## src/rtl/vending_machine_gen.sv

```systemverilog
// rtl/vending_machine_gen.sv - parametrised vending-machine controller with price table and stock
//
// Purpose: takes coin and keypad pulses from the front end and drives the
// dispenser and coin-return actuators. It supports a configurable item count,
// a price per item, stock per item with sold-out and restock, cancel with
// refund, and rejection of coins that arrive outside a purchase.
// The currency unit is $10: coin_10 is worth 1 unit and coin_50 is worth 5 units.
//
// Ports:
//   clk           rising-edge clock
//   reset         synchronous, active-high
//   item          item index for sel / restock
//   sel           start a purchase of item (1-cycle pulse)
//   coin_10       1 unit inserted (1-cycle pulse)
//   coin_50       5 units inserted (1-cycle pulse)
//   cancel        abort the purchase and refund the credit
//   restock       load stock[item] with STOCK_MAX (accepted only in IDLE)
//   price_due     units still owed while paying, otherwise 0
//   item_rels     {1'b1,item} for one cycle on release, otherwise 0
//   change_return one cycle high per unit returned
//   sold_out      pulse: sel rejected because stock[item] is 0
//   coin_reject   pulse: coin arrived outside a purchase and was not credited
module vending_machine_gen #(
    parameter int ITEM_W  = 2,
    parameter int PRICE_W = 6,
    parameter logic [(2**ITEM_W)*PRICE_W-1:0] PRICE_TABLE = {6'd5, 6'd4, 6'd3, 6'd2},
    parameter int STOCK_W    = 4,
    parameter int STOCK_INIT = 3,
    parameter int STOCK_MAX  = 15
) (
    input  logic               clk,
    input  logic               reset,
    input  logic [ITEM_W-1:0]  item,
    input  logic               sel,
    input  logic               coin_10,
    input  logic               coin_50,
    input  logic               cancel,
    input  logic               restock,
    output logic [PRICE_W-1:0] price_due,
    output logic [ITEM_W:0]    item_rels,
    output logic               change_return,
    output logic               sold_out,
    output logic               coin_reject
);

    localparam int N_ITEMS = 2**ITEM_W;

    typedef enum logic [1:0] {IDLE, PAY, VEND, CHANGE} state_t;

    state_t               state, state_nx;
    logic [ITEM_W-1:0]    cur_item, cur_item_nx;
    logic [PRICE_W-1:0]   price, price_nx;
    logic [PRICE_W-1:0]   credit, credit_nx;
    logic [PRICE_W-1:0]   refund, refund_nx;
    logic [PRICE_W-1:0]   price_due_nx;
    logic [ITEM_W:0]      item_rels_nx;
    logic                 change_nx, sold_nx, reject_nx;
    logic                 stock_load, stock_dec;
    logic [STOCK_W-1:0]   stock [N_ITEMS];
    logic [PRICE_W-1:0]   coin_units, credit_sum, sel_price;

    // A simultaneous 10 and 50 credits 6 units.
    assign coin_units = PRICE_W'(coin_10) + (coin_50 ? PRICE_W'(5) : '0);
    assign credit_sum = credit + coin_units;
    assign sel_price  = PRICE_TABLE[item*PRICE_W +: PRICE_W];

    always_ff @(posedge clk) begin
        if (reset) begin
            state         <= IDLE;
            cur_item      <= '0;
            price         <= '0;
            credit        <= '0;
            refund        <= '0;
            price_due     <= '0;
            item_rels     <= '0;
            change_return <= 1'b0;
            sold_out      <= 1'b0;
            coin_reject   <= 1'b0;
        end else begin
            state         <= state_nx;
            cur_item      <= cur_item_nx;
            price         <= price_nx;
            credit        <= credit_nx;
            refund        <= refund_nx;
            price_due     <= price_due_nx;
            item_rels     <= item_rels_nx;
            change_return <= change_nx;
            sold_out      <= sold_nx;
            coin_reject   <= reject_nx;
        end
    end

    always_ff @(posedge clk) begin
        if (reset) begin
            for (int i = 0; i < N_ITEMS; i++) stock[i] <= STOCK_W'(STOCK_INIT);
        end else if (stock_load) begin
            stock[item] <= STOCK_W'(STOCK_MAX);
        end else if (stock_dec) begin
            stock[cur_item] <= stock[cur_item] - 1'b1;
        end
    end

    always_comb begin
        state_nx     = state;
        cur_item_nx  = cur_item;
        price_nx     = price;
        credit_nx    = credit;
        refund_nx    = refund;
        price_due_nx = '0;
        item_rels_nx = '0;
        change_nx    = 1'b0;
        sold_nx      = 1'b0;
        reject_nx    = 1'b0;
        stock_load   = 1'b0;
        stock_dec    = 1'b0;
        case (state)
            IDLE: begin
                reject_nx = coin_10 | coin_50;
                if (sel) begin
                    if (stock[item] == '0) begin
                        sold_nx = 1'b1;
                    end else begin
                        cur_item_nx  = item;
                        price_nx     = sel_price;
                        credit_nx    = '0;
                        price_due_nx = sel_price;
                        state_nx     = PAY;
                    end
                end else if (restock) begin
                    stock_load = 1'b1;
                end
            end
            PAY: begin
                // Cancel wins even when the same-cycle coin would complete payment.
                if (cancel) begin
                    refund_nx = credit_sum;
                    credit_nx = '0;
                    if (credit_sum != '0) begin
                        state_nx  = CHANGE;
                        change_nx = 1'b1;
                    end else begin
                        state_nx = IDLE;
                    end
                end else if (credit_sum >= price) begin
                    state_nx     = VEND;
                    item_rels_nx = {1'b1, cur_item};
                    refund_nx    = credit_sum - price;
                    credit_nx    = '0;
                end else begin
                    credit_nx    = credit_sum;
                    price_due_nx = price - credit_sum;
                end
            end
            VEND: begin
                reject_nx = coin_10 | coin_50;
                stock_dec = 1'b1;
                if (refund != '0) begin
                    state_nx  = CHANGE;
                    change_nx = 1'b1;
                end else begin
                    state_nx = IDLE;
                end
            end
            CHANGE: begin
                // refund still counts the pulse shown this cycle; leave when it is the last one.
                reject_nx = coin_10 | coin_50;
                if (refund <= PRICE_W'(1)) begin
                    refund_nx = '0;
                    state_nx  = IDLE;
                end else begin
                    refund_nx = refund - 1'b1;
                    change_nx = 1'b1;
                end
            end
            default: state_nx = IDLE;
        endcase
    end

endmodule
```

## config.mk

```make
export PLATFORM = ihp-sg13g2
export DESIGN_NAME = vending_machine_gen
export DESIGN_NICKNAME = d
export VERILOG_FILES = /design/src/rtl/vending_machine_gen.sv
export SDC_FILE = /design/constraint.sdc
export NUM_CORES = 1
export LEC_CHECK = 0
export BUFFER_PORTS_ARGS = -buffer_cell sg13g2_buf_2
export CAP_MARGIN = 20
export CORE_MARGIN = 22
export CORE_UTILIZATION = 37
export CTS_BUF_LIST = sg13g2_buf_4 sg13g2_buf_8 sg13g2_buf_16
export CTS_CLUSTER_DIAMETER = 150
export DETAILED_ROUTE_END_ITERATION = 10
export SYNTH_ARGS = -nofsm -noshare
export SYNTH_HDL_FRONTEND = slang
export SYNTH_SLANG_ARGS = --single-unit
```

## constraint.sdc

```tcl
create_clock -name clk -period 2.1 [get_ports clk]
set_input_delay 0.315 -clock clk [delete_from_list [all_inputs] [get_ports clk]]
set_output_delay 0.315 -clock clk [all_outputs]
set_load 0.02 [all_outputs]
```

* After elaboration in Yosys (flattened, before gate mapping)
Memory sizes are Yosys's and may differ from the RTL's. A register that Yosys moved wholly into a read port is not among the register bits.
Cells that the tools add are included.
W data, S select, Z words.
** Word-level totals
- Memories kept :: 1
- Flip-flop bits (word level) :: 34
- RAM bits :: 16
- Output and inout bits :: 12
- Word-level logic and storage cells :: 104
** Memories
- stock :: depth 4, width 4, rd ports 2, clocked after Yosys merged registers in 1, write ports 4, RTL line 59 : logic [STOCK_W-1:0] stock [N_ITEMS];
** Operators by class
- Equality and inequality tests :: 7
- Mux-type cells :: 51
- Reduce and logical (&&, ||, !) cells :: 17
- Multipliers :: 1
- Add/sub/neg operators :: 6
- Shift-type cells :: 1
- Bitwise gates (word level) :: 7
- Magnitude comparators :: 2
** Operators by type and width (number)
- $mux W6 :: 11
- $pmux W6 S2 :: 3
- $shiftx A24 B6 Y6 const A :: 1
- $mux W2 :: 11
- $mux W1 :: 20
- $reduce_bool A6 Y1 :: 2
- $reduce_or A4 Y1 :: 3
- $sub A6 B6 Y6 :: 2
- $reduce_or A3 Y1 :: 3
- $mux W4 :: 2
- $pmux W2 S4 :: 1
- $add A6 B4 Y6 :: 1
- $ge A6 B6 Y1 :: 1
- $le A6 B1 Y1 const B :: 1
- $mux W3 :: 2
- $ne A2 B2 Y1 const B :: 3
- $not A1 Y1 :: 6
- $reduce_and A3 Y1 :: 2
- $sub A6 B1 Y6 const B :: 1
- $add A1 B3 Y4 :: 1
- $eq A2 B2 Y1 const B :: 2
- $logic_not A4 Y1 :: 1
- $mul A2 B2 Y4 const B :: 1
- $reduce_and A4 Y1 :: 1
- other kinds (9) :: 10

* Longest topological paths before layout
- Depth in word-level cells :: 9
- Depth in mapped cells :: 10
- Gate-level depth less buffers :: 7

* Worst setup path after synthesis
Ideal clock, no wire load.
- Path type :: input-to-reg
- From :: input port coin_10
- To :: register refund[3]
- Data required time :: 1976 ps
- Setup time :: 124 ps
- Setup slack :: 622 ps
- Stages on the path :: 9
- Arrival :: 1354 ps
- Cell sequence :: buf_8 and2_1 a22oi_1 xor2_1 nand3_1 nand4_1 buf_2 or4_1 a21oi_2
** Between the ends
- Word-level cells in the longest chain between the ends :: 6
** RTL lines
- start, declared :: RTL line 35 : input logic coin_10,
- $add A1 B3 Y4 * :: RTL line 63 : assign coin_units = PRICE_W'(coin_10) + (coin_50 ? PRICE_W'(5) : '0);
- $add A6 B4 Y6 * :: RTL line 64 : assign credit_sum = credit + coin_units;
- $sub A6 B6 Y6 :: RTL line 147 : refund_nx = credit_sum - price;
- $mux W6 :: RTL line 144 : end else if (credit_sum >= price) begin
- $mux W6 :: RTL line 135 : if (cancel) begin
- $pmux W6 S2 :: RTL line 116 : case (state)
- end signal, assigned :: RTL line 84 : refund <= refund_nx;
- end, declared :: RTL line 54 : logic [PRICE_W-1:0] refund, refund_nx;
Mark *: on every way between the ends. The rest lies on a longest branch, timed or not. The select of a mux whose other input is x is not followed.
A chain may end at the register's enable or synchronous reset.

* Worst setup path in the final report
- From :: register credit[0]
- To :: register refund[0]
** Between the ends
- Word-level cells in the longest chain between the ends :: 5
** RTL lines
- start, declared :: RTL line 53 : logic [PRICE_W-1:0] credit, credit_nx;
- start signal, assigned :: RTL line 83 : credit <= credit_nx;
- $add A6 B4 Y6 * :: RTL line 64
- $sub A6 B6 Y6 :: RTL line 147
- $mux W6 :: RTL line 144
- $mux W6 :: RTL line 135
- $pmux W6 S2 :: RTL line 116
Marked as above.

==> results.sh <==
export IMPL_syn_avg_cell_area_um2=15.3
export IMPL_crit_type="reg2reg"
export IMPL_clock_sinks=41
export IMPL_worst_slew_pin_transition_ps=354
export IMPL_cp_endpoint="refund[0]"
export IMPL_r2r_cells=9
export IMPL_grt_pass1_wl_um=14900
export IMPL_cellInternalPower_mw=1.35
export IMPL_grt_usage=0.0498
export IMPL_cap_violations=0
export IMPL_coreArea_mm2=0.0130
export IMPL_sw_frac_of_total=0.206
export IMPL_taps=0
export IMPL_cts_tree="built"
export IMPL_wl_metal3_um=4040
export IMPL_arrival_ps=1790
export IMPL_hold_viol_final=0
export IMPL_dieArea_mm2=0.0254
export IMPL_yosysTopAreaCellShare=0.409
export IMPL_ys_flop_type="dfrbpq_1"
export IMPL_grt_overflow=0
export IMPL_drt_metal2_wl_um=4640
export IMPL_fin_crit_ps=1700
export IMPL_synth_cells=321
export IMPL_diodes=0
export IMPL_rsz0062_at_grt="false"
export IMPL_grt_pass1_vias=2476
export IMPL_viasPerCell=5.97
export IMPL_rrSetupSlack_ps=400
export IMPL_initial_core_util=0.378
export IMPL_antenna_found_initial=0
export IMPL_drc_errors=0
export IMPL_max_freq_mhz=589
export IMPL_r2r_end="refund[0]"
export IMPL_final_period_utilization=0.809
export IMPL_firstDrtPassIters=4
export IMPL_slew_violations=0
export IMPL_crit_fanout=7
export IMPL_rows=30
export IMPL_vias=2383
export IMPL_wl_um=8940
export IMPL_crit_start="credit[0]"
export IMPL_final_setup_viol_count=0
export IMPL_yosys_area_top_type="dfrbpq_1"
export IMPL_cts_setup_buffers=0
export IMPL_max_slew_margin=0.859
export IMPL_combPwrFrac=0.143
export IMPL_worst_setup_hold_path_clk_slew_ps=40
export IMPL_nNetsFinal=403
export IMPL_p_leak_nw=483
export IMPL_irDropWorstVdd_uv=6970
export IMPL_drt_iter0_markers=138
export IMPL_dp_hpwl_um=6980
export IMPL_metal4WireLength_um=263
export IMPL_syn_cell_area_mm2=0.00491
export IMPL_grt_max_degree=9
export IMPL_powerDensity_mw_per_mm2=310
export IMPL_clock_latency_ps=230
export IMPL_synth_seq_cells=41
export IMPL_final_cell_count_no_fill=399
export IMPL_synth_cell_type_count=34
export IMPL_synth_seq_area_share=0.409
export IMPL_ys_warn_count=1
export IMPL_power_switching_uw=351
export IMPL_ios=21
export IMPL_synth_area_leaders="dfrbpq_1 41%, a21oi_1 4.6%, o21ai_1 4.2%"
export IMPL_die_x_um=159
export IMPL_hold_buffers=0
export IMPL_die_h_um=159
export IMPL_finalSetupTns_ps=0
export IMPL_rr_startpoint="credit[0]"
export IMPL_start_kind="register"
export IMPL_root_buffer="buf_4"
export IMPL_power_clock_fraction=0.207
export IMPL_skew_ps=10.3
export IMPL_hold_path_class="reg2reg"
export IMPL_layout_drive_gt1_share=0.0802
export IMPL_pwr_share_seq=0.650
export IMPL_place_congestion=0.480
export IMPL_drv_fanout=0
export IMPL_area_delta_synth_final_pct=12.0
export IMPL_cts_htree_levels=3
export IMPL_cts_buffer_depth=2
export IMPL_ant_nets=0
export IMPL_cp_required_ps=2190
export IMPL_drt_wirelength_per_cell_um=22.4
export IMPL_status="finished clean"
export IMPL_end_kind="register"
export IMPL_numCtsBuffers=9
export IMPL_dpl_cell_count=383
export IMPL_cts_resized=0
export IMPL_port_buffers=17
-- cell usage in the layout (no fill, tap or decap), drive strengths merged --
| master | synthesis | routed |
|---|---|---|
| nor3 | 11 | 11 |
| buf | 22 | 51 |
| a22oi | 6 | 6 |
| a21o | 8 | 8 |
| dfrbpq | 41 | 41 |
| mux2 | 11 | 11 |
| or4 | 1 | 1 |
| and4 | 4 | 4 |
| nand4 | 6 | 6 |
| nor2b | 8 | 8 |
| a221oi | 9 | 9 |
| nand2 | 27 | 27 |
| xnor2 | 9 | 9 |
| or2 | 8 | 8 |
| xor2 | 4 | 4 |
| nor2 | 26 | 26 |
| nor4 | 7 | 7 |
| and3 | 2 | 2 |
| tielo | 1 | 3 |
| and2 | 7 | 7 |
| nand3 | 15 | 15 |
| a21oi | 27 | 27 |
| inv | 14 | 21 |
| nand3b | 3 | 3 |
| tiehi | 1 | 41 |
| nand2b | 15 | 15 |
| mux4 | 5 | 5 |
| o21ai | 23 | 23 |
-- power by group through the flow --
stage          sequential [mW]  combinational [mW]  clock, mW
4_1_cts                   1.11               0.242      0.364
6_report                  1.11               0.244      0.352
2_1_floorplan             1.11               0.192          0
5_1_grt                   1.11               0.273      0.393
3_5_place_dp              1.12               0.241          0
3_3_place_gp              1.12               0.239          0
-- worst max-delay path, cell delays in order (launching register included) --
cell and delay (ps):
dfrbpq_1 260, buf_1 180, and2_1 150, a22oi_1 90, xor2_1 160, nand3_1 110
nand4_1 250, buf_1 180, and2_1 100, nor3_1 100
-- routing by layer --
metal / global-route usage / share of wire / up-vias
Metal1: - / - / 1274
Metal2: 0.127 / 0.52 / 1058
Metal3: 0.0776 / 0.45 / 51
Metal4: 0.000714 / 0.029 / 0
Metal5: 0 / 0 / -
-- worst min-delay path by stage --
stage / end / startpoint / slack, ps / cells after the start
after floorplan: refund[5] / refund[5] / 260 / 2
after global placement: refund[5] / refund[5] / 290 / 2
after detailed placement: refund[5] / refund[5] / 300 / 2
after CTS: sold_out / sel / 290 / 3
after global routing: sold_out / sel / 290 / 3
final: refund[5] / refund[5] / 300 / 2
-- area by class of cell --
cell class | instances | area, um^2
timing repair buffer | 42 | 337
clock buffer | 9 | 131
clock inverter | 7 | 38.1
fill | 836 | 7510
multi-input combinational | 242 | 2590
tie | 44 | 319
inverter | 14 | 76.2
sequential | 41 | 2010
-- cells in the mapped netlist (4+ instances only) --
cell type and count:
xor2_1 4, a22oi_1 6, xnor2_1 9, nand2b_1 15
o21ai_1 23, nand3_1 15, buf_1 14, inv_1 14
or2_1 8, nor3_1 11, mux4_1 5, dfrbpq_1 41
buf_2 4, a21oi_1 25, and4_1 4, nor2_1 24
and2_1 7, a21o_1 8, mux2_1 11, nor4_1 7
nand2_1 27, nor2b_1 8, nand4_1 6, a221oi_1 9
-- flip-flops by register name, summed over array words and instances, names as in the netlist, named ones only --
register / flops
item_rels: 3
price: 1
credit: 3
sold_out: 1
cur_item: 2
refund: 6
state: 2
price_due: 3
change_return: 1
coin_reject: 1
stock: 16
-- cell families after synthesis --
family                    Yosys count  synth area share
DFF                                41             0.409
AOI/OAI and AO/OA                  73             0.155
other                               2           0.00295
buffers and inverters              36            0.0609
and+or+nand+nor                   140             0.254
xor gates and xnor gates           13            0.0384
muxes                              16            0.0794
-- stage by stage --
step / total power, mW / util / hold slack [ps] / instance area [um^2] / worst slack [ps]
6_report: 1.70 / 0.423 / 304 / 5500 / 401
5_1_grt: 1.78 / 0.423 / 292 / 5500 / 269
4_1_cts: 1.71 / 0.423 / 291 / 5500 / 408
3_5_place_dp: 1.36 / 0.410 / 296 / 5330 / 283
3_3_place_gp: 1.36 / 0.410 / 290 / 5330 / 331
2_1_floorplan: 1.31 / - / 262 / 5220 / 622
Note: power is estimated with default switching activity, not from simulation.
